===== src/rtl/split_tracked.sv =====
// Registered one-master to N_SLAVES address splitter that tracks a single outstanding transaction.
// Optional slave timeout is enabled by defining SPLIT_TRACKED_TIMEOUT_EN.
module split_tracked #(
  parameter int N_SLAVES = 2,
  parameter int P_SLAVES = 31,
  parameter int ADDR_W = 32,
  parameter int DATA_W = 32,
  parameter logic [DATA_W-1:0] ERR_DATA = DATA_W'(32'hDEADBEEF),
  parameter int TIMEOUT_W = 10,
  localparam int SEL_W = (N_SLAVES > 1) ? $clog2(N_SLAVES) : 1,
  localparam int STRB_W = DATA_W / 8,
  localparam int REQ_W = 1 + ADDR_W + DATA_W + STRB_W,
  localparam int RESP_W = DATA_W + 1
) (
  input  logic                         clk,
  input  logic                         rst,
  input  logic [REQ_W-1:0]             m_req,
  output logic [RESP_W-1:0]            m_resp,
  output logic [N_SLAVES*REQ_W-1:0]    s_req,
  input  logic [N_SLAVES*RESP_W-1:0]   s_resp,
  output logic                         err,
  output logic                         busy
);

  if (N_SLAVES < 1 || N_SLAVES > 16 || DATA_W % 8 != 0 || TIMEOUT_W < 1) begin : g_bad_cfg
    $error("split_tracked: unsupported parameter set");
  end

  // Valid/ready: the master holds valid and its fields stable until it sees ready for one
  // cycle; each slave sees valid from the cycle after acceptance until the edge after its ready.
  typedef enum logic [1:0] {IDLE, REQ, RESP, ERR} state_t;

  localparam logic [SEL_W:0] N_LIM = (SEL_W + 1)'(N_SLAVES);

  state_t             state;
  logic [SEL_W-1:0]   sel;
  logic [SEL_W-1:0]   sel_q;
  logic               m_valid;
  logic               mapped;
  logic               pick_ready;
  logic [DATA_W-1:0]  pick_rdata;

  assign m_valid = m_req[REQ_W-1];

  if (N_SLAVES == 1) begin : g_one
    assign sel    = '0;
    assign mapped = 1'b1;
  end else begin : g_many
    assign sel    = m_req[DATA_W + STRB_W + P_SLAVES -: SEL_W];
    assign mapped = {1'b0, sel} < N_LIM;
  end

  // Only the latched slave's response can complete the transaction.
  always_comb begin
    pick_ready = 1'b0;
    pick_rdata = '0;
    for (int i = 0; i < N_SLAVES; i++) begin
      if (SEL_W'(i) == sel_q) begin
        pick_ready = s_resp[i*RESP_W];
        pick_rdata = s_resp[i*RESP_W + 1 +: DATA_W];
      end
    end
  end

`ifdef SPLIT_TRACKED_TIMEOUT_EN
  // Leaving REQ on the edge where the count would reach all-ones gives 2^TIMEOUT_W-1 REQ cycles.
  localparam logic [TIMEOUT_W-1:0] TO_LAST = {TIMEOUT_W{1'b1}} - TIMEOUT_W'(1);
  logic [TIMEOUT_W-1:0] cnt;
`endif

  always_ff @(posedge clk or negedge rst) begin
    if (!rst) begin
      state  <= IDLE;
      m_resp <= '0;
      s_req  <= '0;
      err    <= 1'b0;
      busy   <= 1'b0;
      sel_q  <= '0;
`ifdef SPLIT_TRACKED_TIMEOUT_EN
      cnt    <= '0;
`endif
    end else begin
      case (state)
        IDLE: begin
          if (m_valid) begin
            busy <= 1'b1;
            if (mapped) begin
              sel_q <= sel;
              state <= REQ;
              for (int i = 0; i < N_SLAVES; i++) begin
                if (SEL_W'(i) == sel) s_req[i*REQ_W +: REQ_W] <= m_req;
              end
`ifdef SPLIT_TRACKED_TIMEOUT_EN
              cnt <= '0;
`endif
            end else begin
              state  <= ERR;
              m_resp <= {ERR_DATA, 1'b1};
              err    <= 1'b1;
            end
          end
        end
        REQ: begin
          if (pick_ready) begin
            s_req  <= '0;
            m_resp <= {pick_rdata, 1'b1};
            state  <= RESP;
          end
`ifdef SPLIT_TRACKED_TIMEOUT_EN
          else if (cnt == TO_LAST) begin
            s_req  <= '0;
            m_resp <= {ERR_DATA, 1'b1};
            err    <= 1'b1;
            state  <= ERR;
          end else begin
            cnt <= cnt + TIMEOUT_W'(1);
          end
`endif
        end
        RESP, ERR: begin
          m_resp <= '0;
          err    <= 1'b0;
          busy   <= 1'b0;
          state  <= IDLE;
        end
        default: state <= IDLE;
      endcase
    end
  end

endmodule

===== config.mk =====
export PLATFORM = ihp-sg13g2
export DESIGN_NAME = split_tracked
export DESIGN_NICKNAME = d
export VERILOG_FILES = /design/src/rtl/split_tracked.sv
export SDC_FILE = /design/constraint.sdc
export NUM_CORES = 1
export LEC_CHECK = 0
export ABC_AREA = 1
export BUFFER_PORTS_ARGS = -buffer_cell sg13g2_buf_2
export CORE_MARGIN = 25
export CORE_UTILIZATION = 40
export DETAILED_ROUTE_END_ITERATION = 7
export GPL_ROUTABILITY_DRIVEN = 0
export PLACE_DENSITY = 0.64
export SYNTH_ARGS = -nofsm -noshare
export SYNTH_HDL_FRONTEND = slang
export SYNTH_SLANG_ARGS = --single-unit

===== constraint.sdc =====
create_clock -name clk -period 2.6 [get_ports clk]
set_clock_uncertainty 0.15 [all_clocks]
set_input_delay 0.39 -clock clk [delete_from_list [all_inputs] [get_ports clk]]
set_output_delay 0.39 -clock clk [all_outputs]
set_load 0.02 [all_outputs]

===== ihp-sg13g2_excerpts/config.mk =====
# From ihp-sg13g2/config.mk (excerpt)
# The design's config.mk overrides what is set with ?=.
export DONT_USE_CELLS += \
sg13g2_lgcp_1 \
sg13g2_sighold \
sg13g2_slgcp_1 \
sg13g2_dfrbp_2
export IO_PLACER_V ?= Metal2
export IO_PLACER_H ?= Metal3
export MIN_ROUTING_LAYER    ?= Metal2
export MAX_ROUTING_LAYER    ?= Metal5

===== ihp-sg13g2_excerpts/tech.lef =====
# From ihp-sg13g2/lef/sg13g2_tech.lef (excerpt)
LAYER Metal1
  TYPE ROUTING ;
  DIRECTION HORIZONTAL ;
  PITCH 0.42 ;
  WIDTH 0.16 ;
END Metal1
LAYER Metal2
  TYPE ROUTING ;
  DIRECTION VERTICAL ;
  PITCH 0.48 ;
  WIDTH 0.20 ;
END Metal2
LAYER Metal3
  TYPE ROUTING ;
  DIRECTION HORIZONTAL ;
  PITCH 0.42 ;
  WIDTH 0.20 ;
END Metal3
LAYER Metal4
  TYPE ROUTING ;
  DIRECTION VERTICAL ;
  PITCH 0.48 ;
  WIDTH 0.20 ;
END Metal4
LAYER Metal5
  TYPE ROUTING ;
  DIRECTION HORIZONTAL ;
  PITCH 0.42 ;
  WIDTH 0.20 ;
END Metal5
# From ihp-sg13g2/lef/sg13g2_stdcell.lef (excerpt)
SITE CoreSite
  CLASS CORE ;
  SIZE 0.48 BY 3.78 ;
END CoreSite

===== ihp-sg13g2_excerpts/setRC.tcl =====
# From ihp-sg13g2/setRC.tcl (excerpt)
# Resistance in kohm and capacitance in pF, per um of wire. Final timing uses extracted values instead.
set_layer_rc -layer Metal2 -resistance 2.53519E-03 -capacitance 1.69121E-04
set_layer_rc -layer Metal3 -resistance 1.54329E-03 -capacitance 1.82832E-04
set_layer_rc -layer Metal4 -resistance 6.31424E-04 -capacitance 1.66454E-04
set_layer_rc -layer Metal5 -resistance 6.84051E-04 -capacitance 8.57431E-05
set_wire_rc -signal -resistance 2.07259E-03 -capacitance 1.73072E-04
set_wire_rc -clock -resistance 2.48603E-03 -capacitance 1.44812E-04

===== ihp-sg13g2_excerpts/cells.lib =====
/* Parts of the Liberty data used for synthesis and timing (excerpt, values as in the source).
   Cells: for some kinds of gate, the type with the most instances after synthesis of run 1. Some
   cells of the worst setup path after layout of run 1 are included. Some of that path's arcs have
   their delay table, with only the index points near the path's slews and loads. Of an arc's
   conditions, only those that set its delay on the path are kept. Everything else is left out. */
/* ihp-sg13g2/lib/sg13g2_stdcell_typ_1p20V_25C.lib */
library (sg13g2_stdcell_typ_1p20V_25C) {
  delay_model : table_lookup;
  capacitive_load_unit (1,pf);
  leakage_power_unit : "1pW";
  time_unit : "1ns";
  voltage_unit : "1V";
  nom_temperature : 25;
  nom_voltage : 1.2;
  operating_conditions (sg13g2_stdcell_typ_1p20V_25C) {
    process : 1;
    temperature : 25;
    voltage : 1.2;
  }
  lu_table_template (TIMING_DELAY_7x7ds1) {
    variable_1 : input_net_transition;
    variable_2 : total_output_net_capacitance;
  }
  cell (sg13g2_buf_1) {
    area : 7.2576;
    pin (X) {
      direction : "output";
      function : "A";
      timing () {
        related_pin : "A";
        timing_sense : positive_unate;
        timing_type : combinational;
        cell_rise (TIMING_DELAY_7x7ds1) {
          index_1 ("0.0186, 0.0966, 0.174");
          index_2 ("0.001, 0.0234, 0.039, 0.0648");
          values ( \
            "0.0497009, 0.115315, 0.158891, 0.230819", \
            "0.0829743, 0.149228, 0.192875, 0.26469", \
            "0.103788, 0.170779, 0.214343, 0.286279" \
          );
        }
      }
    }
    pin (A) {
      direction : "input";
      capacitance : 0.00226339;
      rise_capacitance : 0.00229273;
      fall_capacitance : 0.00223405;
    }
  }
  cell (sg13g2_dfrbpq_1) {
    area : 48.9888;
    cell_leakage_power : 510.516;
    pin (Q) {
      direction : "output";
      function : "IQ";
      timing () {
        related_pin : "CLK";
        timing_sense : non_unate;
        timing_type : rising_edge;
        cell_rise (TIMING_DELAY_7x7ds1) {
          index_1 ("0.0186, 0.0966");
          index_2 ("0.001, 0.0234, 0.039, 0.0648");
          values ( \
            "0.156312, 0.221556, 0.264872, 0.336742", \
            "0.193883, 0.259702, 0.303134, 0.374646" \
          );
        }
      }
    }
    pin (CLK) {
      direction : "input";
      capacitance : 0.00276968;
      rise_capacitance : 0.00296935;
      fall_capacitance : 0.00253673;
    }
    pin (D) {
      direction : "input";
      capacitance : 0.00141962;
      rise_capacitance : 0.00140953;
      fall_capacitance : 0.00142972;
    }
    pin (RESET_B) {
      direction : "input";
      capacitance : 0.00508666;
      rise_capacitance : 0.00509659;
      fall_capacitance : 0.00507838;
    }
    ff (IQ,IQN) {
      clear : "RESET_B'";
      clocked_on : "CLK";
      next_state : "D";
    }
  }
  cell (sg13g2_inv_1) {
    area : 5.4432;
    pin (Y) {
      direction : "output";
      function : "!(A)";
      timing () {
        related_pin : "A";
        timing_sense : negative_unate;
        timing_type : combinational;
        cell_fall (TIMING_DELAY_7x7ds1) {
          index_1 ("0.0186, 0.0966, 0.174");
          index_2 ("0.001, 0.0234");
          values ( \
            "0.0198838, 0.0721482", \
            "0.0396842, 0.11785", \
            "0.0504068, 0.151895" \
          );
        }
      }
    }
    pin (A) {
      direction : "input";
      capacitance : 0.00286745;
      rise_capacitance : 0.0029192;
      fall_capacitance : 0.00281571;
    }
  }
  cell (sg13g2_nand2_1) {
    area : 7.2576;
    cell_leakage_power : 81.2456;
    pin (Y) {
      direction : "output";
      function : "!(A*B)";
      timing () {
        related_pin : "A";
        timing_sense : negative_unate;
        timing_type : combinational;
        cell_fall (TIMING_DELAY_7x7ds1) {
          index_1 ("0.0186, 0.0966");
          index_2 ("0.001, 0.0234");
          values ( \
            "0.0301493, 0.124142", \
            "0.0529312, 0.165599" \
          );
        }
      }
    }
    pin (A) {
      direction : "input";
      capacitance : 0.00288593;
      rise_capacitance : 0.00292764;
      fall_capacitance : 0.00284422;
    }
    pin (B) {
      direction : "input";
      capacitance : 0.00297812;
      rise_capacitance : 0.00309603;
      fall_capacitance : 0.0028602;
    }
  }
  cell (sg13g2_nand2_2) {
    area : 10.8864;
    pin (Y) {
      direction : "output";
      function : "!(A*B)";
      timing () {
        related_pin : "A";
        timing_sense : negative_unate;
        timing_type : combinational;
        cell_rise (TIMING_DELAY_7x7ds1) {
          index_1 ("0.0966, 0.174");
          index_2 ("0.001, 0.0468, 0.078");
          values ( \
            "0.0389719, 0.129352, 0.17423", \
            "0.0479238, 0.162963, 0.213153" \
          );
        }
      }
    }
    pin (A) {
      direction : "input";
      capacitance : 0.00559162;
      rise_capacitance : 0.00568422;
      fall_capacitance : 0.00549903;
    }
    pin (B) {
      direction : "input";
      capacitance : 0.00571313;
      rise_capacitance : 0.00595231;
      fall_capacitance : 0.00547395;
    }
  }
  cell (sg13g2_nand3_1) {
    area : 9.072;
    pin (Y) {
      direction : "output";
      function : "!(A*B*C)";
      timing () {
        related_pin : "A";
        timing_sense : negative_unate;
        timing_type : combinational;
        cell_fall (TIMING_DELAY_7x7ds1) {
          index_1 ("0.0186, 0.0966, 0.174");
          index_2 ("0.001, 0.0234, 0.039");
          values ( \
            "0.0439296, 0.180243, 0.273306", \
            "0.0694206, 0.217081, 0.310674", \
            "0.0856332, 0.252329, 0.347774" \
          );
        }
      }
    }
    pin (A) {
      direction : "input";
      capacitance : 0.00287977;
      rise_capacitance : 0.00291574;
      fall_capacitance : 0.0028438;
    }
    pin (B) {
      direction : "input";
      capacitance : 0.00300949;
      rise_capacitance : 0.00311491;
      fall_capacitance : 0.00290407;
    }
    pin (C) {
      direction : "input";
      capacitance : 0.00297917;
      rise_capacitance : 0.00310025;
      fall_capacitance : 0.00285809;
    }
  }
  cell (sg13g2_nor2b_1) {
    area : 9.072;
    cell_leakage_power : 130.258;
    pin (Y) {
      direction : "output";
      function : "!(A+!B_N)";
    }
    pin (A) {
      direction : "input";
      capacitance : 0.00292348;
      rise_capacitance : 0.00299738;
      fall_capacitance : 0.00284958;
    }
    pin (B_N) {
      direction : "input";
      capacitance : 0.00226593;
      rise_capacitance : 0.00229613;
      fall_capacitance : 0.00223574;
    }
  }
  cell (sg13g2_o21ai_1) {
    area : 9.072;
    cell_leakage_power : 126.64;
    pin (Y) {
      direction : "output";
      function : "!((A1+A2)*B1)";
      timing () {
        related_pin : "B1";
        timing_sense : negative_unate;
        timing_type : combinational;
        when : "(!A1 * A2)";
        cell_rise (TIMING_DELAY_7x7ds1) {
          index_1 ("0.0186, 0.0966");
          index_2 ("0.001, 0.0234");
          values ( \
            "0.0262113, 0.103863", \
            "0.049992, 0.147256" \
          );
        }
      }
    }
    pin (A1) {
      direction : "input";
      capacitance : 0.00337155;
      rise_capacitance : 0.00346418;
      fall_capacitance : 0.00327892;
    }
    pin (A2) {
      direction : "input";
      capacitance : 0.0033406;
      rise_capacitance : 0.00352754;
      fall_capacitance : 0.00315366;
    }
    pin (B1) {
      direction : "input";
      capacitance : 0.00320963;
      rise_capacitance : 0.00329962;
      fall_capacitance : 0.00311964;
    }
  }
}

The excerpt's cells in the synthesized netlist of run 1
Instances and area: nand2_1 (count 279, area 2024.9 um^2); dfrbpq_1 (count 173, area 8475.1 um^2); nand3_1 (count 168, area 1524.1 um^2); nor2b_1 (count 67, area 607.8 um^2); o21ai_1 (count 66, area 598.8 um^2); buf_1 (count 47, area 341.1 um^2); inv_1 (count 4, area 21.8 um^2); nand2_2 (count 2, area 21.8 um^2); types not in the excerpt (8) (count 67, area 705.8 um^2); total (count 873, area 14321.1 um^2).

Worst setup path after layout of run 1, arc by arc
Extracted parasitics: loads include the wires, and delays are computed at the effective capacitance, not at the whole load.

Kind: register to register. Clock arrival at the launching flip-flop: 0.3692 ns.

Arcs: dfrbpq_1 (pins CLK->Q, edges rise->rise, wire delay to the input 0.0000 ns, input transition 0.0275 ns, fanout 7, output load 0.0269 pF, arc delay 0.2353 ns); inv_1 (pins A->Y, edges rise->fall, wire delay to the input 0.0002 ns, input transition 0.1148 ns, fanout 2, output load 0.0103 pF, arc delay 0.0769 ns); nand2_1 (pins A->Y, edges fall->rise, wire delay to the input 0.0000 ns, input transition 0.0549 ns, fanout 1, output load 0.0034 pF, arc delay 0.0405 ns); nand2_1 (pins A->Y, edges rise->fall, wire delay to the input 0.0000 ns, input transition 0.0309 ns, fanout 2, output load 0.0158 pF, arc delay 0.0977 ns); nand2_2 (pins A->Y, edges fall->rise, wire delay to the input 0.0003 ns, input transition 0.0996 ns, fanout 5, output load 0.0224 pF, arc delay 0.0818 ns); buf_1 (pins A->X, edges rise->rise, wire delay to the input 0.0002 ns, input transition 0.0671 ns, fanout 8, output load 0.0400 pF, arc delay 0.1824 ns); buf_1 (pins A->X, edges rise->rise, wire delay to the input 0.0006 ns, input transition 0.1680 ns, fanout 6, output load 0.0211 pF, arc delay 0.1620 ns); buf_1 (pins A->X, edges rise->rise, wire delay to the input 0.0002 ns, input transition 0.0946 ns, fanout 8, output load 0.0337 pF, arc delay 0.1768 ns); buf_1 (pins A->X, edges rise->rise, wire delay to the input 0.0008 ns, input transition 0.1432 ns, fanout 8, output load 0.0314 pF, arc delay 0.1843 ns); buf_1 (pins A->X, edges rise->rise, wire delay to the input 0.0003 ns, input transition 0.1340 ns, fanout 8, output load 0.0344 pF, arc delay 0.1901 ns); nand3_1 (pins A->Y, edges rise->fall, wire delay to the input 0.0004 ns, input transition 0.1462 ns, fanout 1, output load 0.0046 pF, arc delay 0.1056 ns); o21ai_1 (pins B1->Y, edges fall->rise, wire delay to the input 0.0000 ns, input transition 0.0812 ns, fanout 1, output load 0.0037 pF, arc delay 0.0566 ns).

Arrival time: 1.9622 ns. Data required time: 2.6880 ns. Path slack: 0.7257 ns.

==> impl_results.rst, run 1 <==
.. list-table::
   :header-rows: 1

   * - Metric
     - Value
   * - Status
     - finished with violations
   * - Violated checks
     - fanout limit
   * - Standard cell core area
     - 34,900 µm²
   * - Total number of tap cells
     - 0
   * - Routed via count
     - 7,192
   * - P per Cell Area
     - 634 nW/µm²
   * - Final worst slack
     - 0.726 ns
   * - Cell chosen for the clock root
     - sg13g2_buf_8
   * - Launch instance of the worst min-delay path
     - m_req[68]
   * - Starting density of the core
     - 41.0%
   * - Data arrival time of the worst path
     - 1.96 ns
   * - I/O Buffers
     - 307
   * - Utilization of the core after routing
     - 54.4%
   * - Global-route wire length before repair
     - 57.2 mm
   * - HPWL after detailed placement
     - 32.1 mm
   * - Endpoints failing hold
     - 0
   * - Synth unique cells
     - 16
   * - Number of max-fanout violations in the final report
     - 1
   * - Die area
     - 57,200 µm²
   * - Rel. slew slack
     - 88.1%
   * - WL/cell
     - 29.8 µm
   * - Worst Reg-to-Reg Cells
     - 11
   * - Die Y-Extent
     - 239 µm
   * - Largest buffer count on any clock path
     - 3
   * - Total of warnings raised by yosys
     - 1
   * - Clock tree from TritonCTS
     - done
   * - Avg Synthesized Cell Area
     - 16.4 µm²
   * - Final Slew Violations
     - 0
   * - Hold path depth
     - 3
   * - Clock-pin slew on the worst setup and hold paths
     - 0.03 ns
   * - Endpoint of the worst hold-timing path
     - state[0]
   * - Leading cell type in the layout, fill and taps excluded
     - sg13g2_buf_2
   * - 1st-iter DRT viols
     - 371
   * - Overall overflow remaining after global route
     - 0
   * - Hold buffer count at CTS
     - 0
   * - Highest-count cells in the layout ignoring fill and taps
     - 312 x sg13g2_buf_2, 279 x sg13g2_nand2_1, 173 x sg13g2_dfrbpq_1
   * - Average via count per standard cell
     - 5.52
   * - Number of setup buffers added after CTS
     - 0
   * - Vias in the first global route
     - 7,796
   * - RR Endpoint
     - m_resp[17]
   * - Final total power
     - 12,100 µW
   * - Netlist Area Pre-Place
     - 14,300 µm²
   * - Count of antenna diodes in the layout
     - 0
   * - Number of H-tree branching levels
     - 5
   * - CP Capture Type
     - register
   * - Top Ports
     - 310
   * - Finished Cell Area
     - 19,000 µm²
   * - Number of buffers added by the clock tree synthesis step
     - 49
   * - IR drop worst, VDD
     - 0.00863 V
   * - Post-Place Worst Slack
     - 0.607 ns
   * - Leakage Power
     - 1.11 µW
   * - Number of maximum-capacitance violations
     - 0
   * - Maximum fanout along the worst path
     - 8
   * - Clock insertion delay at the later pin of the skew report
     - 0.37 ns
   * - Largest net degree at the start of global routing
     - 17
   * - Number of synthesized register bits
     - 173
   * - DRC violation count after routing
     - 0
   * - Resized Gates After CTS
     - 0
   * - First-pass iteration count of the detailed router
     - 4
   * - Die X-Extent
     - 239 µm
   * - Clock tree sinks
     - 173
   * - Worst Max-Slew Pin Slew
     - 0.298 ns
   * - Reg2reg setup slack
     - 0.73 ns
   * - Area growth syn-to-layout
     - 32.8%
   * - Min Tclk post-route
     - 1.87 ns
   * - Count of final setup violators
     - 0
   * - Initial antenna violation count
     - 0
   * - Critical path launch point type
     - register
   * - Post-Syn Instances
     - 873
   * - Cell Area, Placed
     - 17,400 µm²
   * - Layout net count
     - 1,430
   * - Share of the clock period used by the worst path after layout
     - 72.1%
   * - Achievable frequency
     - 534 MHz
   * - Post-route antenna net violation count
     - 0
   * - Final total negative setup slack
     - 0 ns
   * - Overall global routing resource usage
     - 8.83%
   * - Worst reg2reg startpoint
     - sel_q
   * - Type of the worst setup path
     - reg -> reg
   * - Seq/Total Area, Yosys
     - 59.2%
   * - RSZ-0062 raised after global routing
     - no
   * - Count of standard-cell rows
     - 49
   * - Worst Path Required
     - 2.69 ns
   * - Share of layout cells above drive strength 1
     - 28.1%
   * - Wire length reported by the detailed router
     - 38.9 mm
   * - Worst hold-check path type
     - in -> reg
==> worst max-delay path, cell delays in order, from the launching register on <==
cell and delay [ns]:
sg13g2_dfrbpq_1 0.24, sg13g2_inv_1 0.08, sg13g2_nand2_1 0.04, sg13g2_nand2_1 0.10
sg13g2_nand2_2 0.08, sg13g2_buf_1 0.18, sg13g2_buf_1 0.16, sg13g2_buf_1 0.18
sg13g2_buf_1 0.18, sg13g2_buf_1 0.19, sg13g2_nand3_1 0.11, sg13g2_o21ai_1 0.06
==> synthesized netlist by cell type <==
library cell / number / area share (%)
sg13g2_nand2_2: 2 / 0.15
sg13g2_nand2_1: 279 / 14
sg13g2_inv_2: 2 / 0.10
sg13g2_buf_8: 5 / 0.82
sg13g2_dfrbpq_1: 173 / 59
sg13g2_nand3_1: 168 / 11
sg13g2_o21ai_1: 66 / 4.2
sg13g2_nor2b_1: 67 / 4.2
sg13g2_buf_1: 47 / 2.4
sg13g2_nor2_2: 1 / 0.076
sg13g2_buf_2: 19 / 1.2
sg13g2_nand2b_1: 33 / 2.1
sg13g2_tielo: 1 / 0.051
sg13g2_buf_4: 4 / 0.41
sg13g2_inv_1: 4 / 0.15
sg13g2_a21o_1: 2 / 0.18
==> how the worst max path moves through the flow <==
stage                    start          to  slack (ns)
CTS                      sel_q  m_resp[17]        0.77
detailed placement  s_resp[33]  m_resp[17]        0.61
floorplan           s_resp[33]  s_req[112]        1.30
global route             sel_q  m_resp[24]        0.56
finish                   sel_q  m_resp[17]        0.73
global placement    s_resp[33]  s_req[112]        0.68
==> final cells by class <==
| cell class | instances | area (µm²) |
|---|---|---|
| repair buffers | 443 | 3800 |
| clock inverters | 13 | 70.8 |
| clock buffers | 49 | 1500 |
| flip-flops and latches | 173 | 8480 |
| inverters | 6 | 36.3 |
| fillers | 2020 | 15900 |
| multi-input cells | 618 | 5110 |
| tie cells | 2 | 14.5 |
==> cell families (layout without fill, tap and decap cells) <==
family                 after synthesis  in the layout  synth area share [%]
buffers and inverters               81            511                  5.07
other                                1              2                0.0507
AND/OR/NAND/NOR                    550            550                  31.3
flip-flops                         173            173                  59.2
AO/OA/AOI/OAI                       68             68                  4.36
==> metal layers <==
metal | wire length, µm | up-vias | GRT usage (%)
Metal5 | 0 | - | 0
Metal4 | 346 | 0 | 0
Metal3 | 19700 | 69 | 16.0
Metal2 | 18800 | 3298 | 19.7
Metal1 | - | 3825 | -
==> per-stage QoR <==
stage / std cells / hold slack [ns]
detailed placement: 1242 / 0.128
floorplan: 874 / 0.148
global route: 1304 / 0.0748
finish: 1304 / 0.0874
CTS: 1304 / 0.0683
global placement: 1242 / 0.125
==> registers in the layout, summed over array words and instances, names as in the netlist <==
register	count
sel_q	1
s_req	136
state	2
m_resp	33
busy	1
==> where the power goes <==
| part | switching (µW) | internal [µW] | total [µW] |
|---|---|---|---|
| Clock | 872 | 1840 | 2710 |
| Combinational | 2480 | 1340 | 3810 |
| Sequential | 378 | 5160 | 5530 |
Note: power is estimated with default switching activity, not from simulation.
==> run 2, diff against run 1 <==
--- a/config.mk
+++ b/config.mk
@@ -11,7 +11,7 @@
 export CORE_UTILIZATION = 40
 export DETAILED_ROUTE_END_ITERATION = 7
 export GPL_ROUTABILITY_DRIVEN = 0
-export PLACE_DENSITY = 0.64
+export PLACE_DENSITY = 0.66
 export SYNTH_ARGS = -nofsm -noshare
 export SYNTH_HDL_FRONTEND = slang
 export SYNTH_SLANG_ARGS = --single-unit
==> constraint.sdc (replaced) <==
create_clock -name clk -period 1.7 [get_ports clk]
set_clock_uncertainty 0.15 [all_clocks]
set_input_delay 0.255 -clock clk [delete_from_list [all_inputs] [get_ports clk]]
set_output_delay 0.255 -clock clk [all_outputs]
set_load 0.02 [all_outputs]
==> impl_results.rst, run 2 (synthesis gave the netlist of run 1 again) <==
.. list-table::
   :header-rows: 1

   * - Metric
     - Value
   * - CP Capture Type
     - register
   * - Count of antenna diodes in the layout
     - 0 (unchanged)
   * - I/O Buffers
     - 307 (unchanged)
   * - Min Tclk post-route
     - 1.61 ns (-0.260 ns)
   * - Largest net degree at the start of global routing
     - 17 (unchanged)
   * - First-pass iteration count of the detailed router
     - 4 (unchanged)
   * - 1st-iter DRT viols
     - 426 (+15%)
   * - Vias in the first global route
     - 8,427 (+8.1%)
   * - Clock share of power
     - 21.7% (-0.8 points)
   * - Average via count per standard cell
     - 5.57 (+1.1%)
   * - Final total power
     - 19,100 µW (+58%)
   * - Standard cell with the maximum stage delay on the critical path
     - sg13g2_dlygate4sd3_1
   * - Final total negative setup slack
     - 0 ns (unchanged)
   * - Final Slew Violations
     - 0 (unchanged)
   * - Layout filler cell count
     - 1,773 (-12%)
   * - Part of the power in registers
     - 44.4% (-1.5 points)
   * - Clock-pin slew on the worst setup and hold paths
     - 0.03 ns (about the same)
   * - Routed length on Metal4
     - 1.41 mm (+310%)
   * - Global-route wire length before repair
     - 63.3 mm (+11%)
   * - Highest-count cells in the layout ignoring fill and taps
     - 333 x sg13g2_buf_2, 277 x sg13g2_nand2_1, 173 x sg13g2_dfrbpq_1
   * - Die X-Extent
     - 239 µm (unchanged)
   * - Highest cell delay on the worst timing path
     - 0.40 ns (+0.16 ns)
   * - WL/cell
     - 29.7 µm (-0.45%)
   * - Worst Path Required
     - 1.79 ns (-0.90 ns)
   * - Wire length reported by the detailed router
     - 42.8 mm (+10%)
   * - Clock tree from TritonCTS
     - done
   * - Cell chosen for the clock root
     - sg13g2_buf_8
   * - Biggest register
     - s_req
   * - Leakage Power
     - 1.04 µW (-6.2%)
   * - Data arrival time of the worst path
     - 1.71 ns (-0.25 ns)
   * - Type of the worst setup path
     - reg -> reg
   * - Total number of tap cells
     - 0 (unchanged)
   * - Internal power
     - 13,200 µW (+59%)
   * - Number of max-fanout violations in the final report
     - 1 (unchanged)
   * - Net Switching
     - 5890 µW (+58%)
   * - Metal2 wire length
     - 21.8 mm (+15%)
   * - Critical path launch point type
     - register
   * - Achievable frequency
     - 620 MHz (+16%)
   * - Number of maximum-capacitance violations
     - 0 (unchanged)
   * - Number of H-tree branching levels
     - 5 (unchanged)
   * - Count of standard-cell rows
     - 49 (unchanged)
   * - Clock tree sinks
     - 173 (unchanged)
   * - Top Ports
     - 310 (unchanged)
   * - Leading cell type in the layout, fill and taps excluded
     - sg13g2_buf_2
   * - Share of the clock period used by the worst path after layout
     - 94.9% (+23 points)
   * - Worst Max-Slew Pin Slew
     - 0.249 ns (-0.0490 ns)
   * - Starting density of the core
     - 41.0% (unchanged)
   * - Flip-flop count of the largest register after layout
     - 136 (unchanged)
   * - Count of final setup violators
     - 0 (unchanged)
   * - Sw Share
     - 30.8% (-0.091 points)
   * - P per Cell Area
     - 900 nW/µm² (+42%)
   * - IR drop worst, VDD
     - 0.0163 V (+90%)
   * - Post-route antenna net violation count
     - 0 (unchanged)
   * - Violated checks
     - fanout limit
   * - Multi-input gate area in the final layout
     - 5120 µm² (+0.14%)
   * - Layout net count
     - 1,567 (+9.6%)
   * - Initial antenna violation count
     - 0 (unchanged)
   * - Number of buffers added by the clock tree synthesis step
     - 49 (unchanged)
   * - HPWL after detailed placement
     - 32.4 mm (+0.87%)
   * - Largest buffer count on any clock path
     - 3 (unchanged)
   * - DRC violation count after routing
     - 0 (unchanged)
   * - Die Y-Extent
     - 239 µm (unchanged)
   * - Share of layout cells above drive strength 1
     - 27.3% (-0.80 points)
   * - Overall overflow remaining after global route
     - 0 (unchanged)
   * - Area growth syn-to-layout
     - 48.2%
   * - Routed via count
     - 8,032 (+12%)
   * - RSZ-0062 raised after global routing
     - no
   * - Status
     - finished with violations
   * - Rel. slew slack
     - 90.1% (+2.0 points)
   * - Crit-path cells
     - buf_1 -> buf_2 -> buf_1 -> nand2b_1 -> o21ai_1 -> dlygate4sd3_1 -> o21ai_1
   * - Maximum fanout along the worst path
     - 8 (unchanged)
   * - Amount of wire on Metal3 after detailed routing
     - 19.6 mm (-0.39%)
   * - Worst hold-check path type
     - in -> reg
   * - Endpoints failing hold
     - 0 (unchanged)
   * - Utilization of the core after routing
     - 60.7% (+6.3 points)
   * - Clock insertion delay at the later pin of the skew report
     - 0.37 ns (about the same)
   * - Combinational share of power
     - 33.9% (+2.3 points)
   * - Overall global routing resource usage
     - 9.75% (+0.91 points)
   * - FF/Latch Area
     - 8480 µm² (unchanged)
   * - Biggest regs
     - s_req x136, m_resp x33, state x2
   * - Standard cell core area
     - 34,900 µm² (unchanged)
   * - Die area
     - 57,200 µm² (unchanged)
## run 2: through the flow
step	instances	hold slack, ns	area [µm²]	setup slack, ns
6_report	1441	0.0201	21200	0.0859
2_1_floorplan	874	0.148	14300	0.536
5_1_grt	1441	0.00468	21200	0.0212
4_1_cts	1438	0.000610	21200	0.0622
3_5_place_dp	1254	0.127	17600	0.0768
3_3_place_gp	1252	0.125	17600	0.162
## run 2: cell type report
cell class / instances / share of cell area (%)
clock buffer: 49 / 7.09
timing repair buffer: 580 / 28.3
multi-input combinational: 618 / 24.1
tie: 2 / 0.0684
sequential: 173 / 39.9
clock inverter: 13 / 0.333
inverter: 6 / 0.171
## run 2: what timing repair did
| action | 4_1_cts | 5_1_grt |
|---|---|---|
| hold buffers | 122 | 0 |
| resized for setup | 0 | 10 |
| setup buffers | 0 | 3 |
| setup endpoints to repair | 0 | 62 |
| endpoints found under the hold margin | 142 | 0 |
## run 2: worst max-delay path: cells and delay by family, from the launching register on
kind                   cells  cell delay (ns)
buffers and inverters      4             0.90
AO/OA/AOI/OAI              2             0.12
AND/OR/NAND/NOR            1             0.09
flip-flops                 1             0.23
## run 2: metal layers
layer | up-vias | GRT usage, % | share of wire (%)
Metal1 | 4102 | - | -
Metal2 | 3714 | 23.4 | 51
Metal3 | 216 | 16.0 | 46
Metal4 | 0 | 0.353 | 3.3
Metal5 | - | 0 | 0
## run 2: path summary, 6_finish.rpt
| kind | to | startpoint | slack, ns | cells after the start |
|---|---|---|---|---|
| worst max-delay path | m_resp[14] | sel_q | 0.09 | 7 |
| worst min-delay path | s_req[19] | m_req[19] | 0.02 | 4 |
| worst max register to register | m_resp[14] | sel_q | 0.09 | 7 |
| worst min register to register | s_req[11] | s_req[11] | 0.13 | 2 |
| max in group asynchronous | s_req[60] | rst | 0.91 | 3 |
| min in group asynchronous | s_req[62] | rst | 0.15 | 2 |
## run 2: power by group through the flow
stage | combinational (µW) | sequential, µW | clock, µW
final | 6470 | 8480 | 4150
after global routing | 7130 | 8610 | 4380
after global placement | 5970 | 8510 | 0
after detailed placement | 6070 | 8500 | 0
after CTS | 6420 | 8490 | 4190
after floorplan | 2650 | 9250 | 0
==> run 3, diff against run 2 <==
--- a/config.mk
+++ b/config.mk
@@ -11,6 +11,7 @@
 export CORE_UTILIZATION = 40
 export DETAILED_ROUTE_END_ITERATION = 7
 export GPL_ROUTABILITY_DRIVEN = 0
+export GPL_TIMING_DRIVEN = 0
 export PLACE_DENSITY = 0.66
 export SYNTH_ARGS = -nofsm -noshare
 export SYNTH_HDL_FRONTEND = slang
==> constraint.sdc (replaced) <==
create_clock -name clk -period 1.7 [get_ports clk]
set_clock_uncertainty 0.15 [all_clocks]
set_input_delay 0.34 -clock clk [delete_from_list [all_inputs] [get_ports clk]]
set_output_delay 0.34 -clock clk [all_outputs]
set_load 0.02 [all_outputs]
==> impl_results.rst, run 3 (synthesis gave the netlist of run 1 again) <==
.. list-table::
   :header-rows: 1

   * - Metric
     - Value
   * - Status
     - finished with violations
   * - Violated checks
     - fanout limit
   * - Vias in the first global route
     - 8,043 (-4.6%)
   * - Achievable frequency
     - 627 MHz (+1.2%)
   * - Area growth syn-to-layout
     - 36.3%
   * - Rel. slew slack
     - 89.9% (-0.19 points)
   * - Top Ports
     - 310 (unchanged)
   * - Final total negative setup slack
     - 0 ns (unchanged)
   * - Post-Place Cells
     - 1,280 (+2.1%)
   * - Utilization of the core after routing
     - 55.9% (-4.9 points)
   * - P per Cell Area
     - 981 nW/µm² (+9.1%)
   * - Average via count per standard cell
     - 5.61 (+0.60%)
   * - Leakage Power
     - 1.09 µW (+4.2%)
   * - Wire length reported by the detailed router
     - 43.1 mm (+0.58%)
   * - Layout net count
     - 1,469 (-6.3%)
   * - Biggest regs
     - s_req x136, m_resp x33, state x2
   * - Starting density of the core
     - 41.0% (unchanged)
   * - Final worst slack
     - 0.105 ns (+0.0195 ns)
   * - Largest buffer count on any clock path
     - 3 (unchanged)
   * - Routed via count
     - 7,531 (-6.2%)
   * - Overall global routing resource usage
     - 9.78% (+0.035 points)
   * - Leading cell type in the layout, fill and taps excluded
     - sg13g2_buf_2
   * - Count of standard-cell rows
     - 49 (unchanged)
   * - Number of H-tree branching levels
     - 5 (unchanged)
   * - HPWL after detailed placement
     - 35.0 mm (+8.3%)
   * - Flip-flop count of the largest register after layout
     - 136 (unchanged)
   * - Number of buffers added by the clock tree synthesis step
     - 49 (unchanged)
   * - Count of antenna diodes in the layout
     - 0 (unchanged)
   * - Number of maximum-capacitance violations
     - 0 (unchanged)
   * - 1st-iter DRT viols
     - 421 (-1.2%)
   * - Global-route wire length before repair
     - 62.4 mm (-1.5%)
   * - DRC violation count after routing
     - 0 (unchanged)
   * - Die X-Extent
     - 239 µm (unchanged)
   * - Worst Max-Slew Pin Slew
     - 0.253 ns (+0.00470 ns)
   * - Share of the clock period used by the worst path after layout
     - 93.8% (-1.1 points)
   * - Largest net degree at the start of global routing
     - 17 (unchanged)
   * - Clock-pin slew on the worst setup and hold paths
     - 0.03 ns (about the same)
   * - Endpoints failing hold
     - 0 (unchanged)
   * - Share of layout cells above drive strength 1
     - 30.3% (+3.0 points)
   * - Count of final setup violators
     - 0 (unchanged)
   * - Clock tree sinks
     - 173 (unchanged)
   * - Standard cell core area
     - 34,900 µm² (unchanged)
   * - Initial antenna violation count
     - 0 (unchanged)
   * - Die area
     - 57,200 µm² (unchanged)
   * - Post-Place Worst Slack
     - -0.478 ns (-0.554 ns)
   * - Worst hold-check path type
     - in -> reg
   * - Type of the worst setup path
     - reg -> reg
   * - Final Slew Violations
     - 0 (unchanged)
   * - Overall overflow remaining after global route
     - 0 (unchanged)
   * - Maximum fanout along the worst path
     - 8 (unchanged)
   * - WL/cell
     - 32.1 µm (+7.9%)
   * - Cell chosen for the clock root
     - sg13g2_buf_8
   * - Total number of tap cells
     - 0 (unchanged)
   * - Data arrival time of the worst path
     - 1.70 ns (about the same)
   * - I/O Buffers
     - 307 (unchanged)
   * - Clock insertion delay at the later pin of the skew report
     - 0.37 ns (about the same)
   * - Number of max-fanout violations in the final report
     - 1 (unchanged)
   * - Post-route antenna net violation count
     - 0 (unchanged)
   * - Biggest register
     - s_req
   * - Final total power
     - 19,200 µW (+0.31%)
   * - Highest-count cells in the layout ignoring fill and taps
     - 333 x sg13g2_buf_2, 278 x sg13g2_nand2_1, 173 x sg13g2_dfrbpq_1
   * - First-pass iteration count of the detailed router
     - 5 (+1)
   * - Clock tree from TritonCTS
     - done
   * - Critical path launch point type
     - register
   * - Min Tclk post-route
     - 1.59 ns (-0.0195 ns)
   * - Worst Path Required
     - 1.81 ns (+0.02 ns)
   * - CP Capture Type
     - register
   * - Number of standard cells in the final layout excluding fillers
     - 1,343 (-6.8%)
   * - IR drop worst, VDD
     - 0.0158 V (-3.4%)
   * - Die Y-Extent
     - 239 µm (unchanged)
## run 3: cell count changes in the layout (fill, tap and decap cells not counted)
cell / delta
sg13g2_buf_1: +10
sg13g2_buf_4: +12
sg13g2_nand2_1: +1
sg13g2_buf_8: +2
sg13g2_nand2_2: -1
sg13g2_dlygate4sd3_1: -122
## run 3: what timing repair did
| item | CTS | global route |
|---|---|---|
| pin swaps | 0 | 1 |
| gates cloned | 0 | 0 |
| resized for setup | 15 | 15 |
| hold buffers | 0 | 0 |
| setup buffers | 0 | 1 |
| setup endpoints to repair | 81 | 56 |
## run 3: layout make-up
type	instances	area [µm²]
Timing Repair Buffer	407	3600
Clock buffer	49	1500
Inverter	6	36.3
Fill cell	1999	15400
Multi-Input combinational cell	618	5120
Clock inverter	13	70.8
Sequential cell	173	8480
Tie cell	2	14.5
Buffer	75	704
## run 3: where the power goes
group / switching (µW) / internal, µW
clock network: 1360 / 2810
registers: 522 / 7880
logic: 4140 / 2430
## run 3: per-stage QoR
step | area [µm²] | hold WS (ns)
CTS | 19400 | 0.0102
detailed placement | 17800 | 0.127
global route | 19500 | 0.0107
global placement | 17100 | 0.125
finish | 19500 | 0.0262
floorplan | 14300 | 0.148
## run 3: per-layer routing
layer / routed length [µm] / GRT usage, % / up-vias
Metal1: - / - / 3910
Metal2: 21700 / 22.9 / 3489
Metal3: 20100 / 16.5 / 126
Metal4: 1180 / 0.451 / 6
Metal5: 18 / 0 / -
## run 3: worst paths after layout
| kind | depth (start not counted) | slack [ns] | to | startpoint |
|---|---|---|---|---|
| setup / recovery | 13 | 0.11 | s_req[128] | state[1] |
| hold / removal | 3 | 0.03 | s_req[136] | m_req[67] |
| setup reg to reg | 13 | 0.11 | s_req[128] | state[1] |
| hold reg to reg | 2 | 0.13 | s_req[105] | s_req[105] |
| max in group asynchronous | 4 | 0.68 | s_req[4] | rst |
| min in group asynchronous | 3 | 0.37 | s_req[6] | rst |
## run 3: worst max-delay path, cell delays in order, from the launching register on
cell and delay (ns):
sg13g2_dfrbpq_1 0.19, sg13g2_inv_2 0.09, sg13g2_nand3_1 0.15, sg13g2_nand2_2 0.08, sg13g2_buf_8 0.09, sg13g2_buf_4 0.12
sg13g2_nand2_1 0.06, sg13g2_buf_4 0.09, sg13g2_buf_8 0.08, sg13g2_buf_4 0.10, sg13g2_buf_8 0.09, sg13g2_buf_4 0.09
sg13g2_nand2_1 0.05, sg13g2_nand2_1 0.04
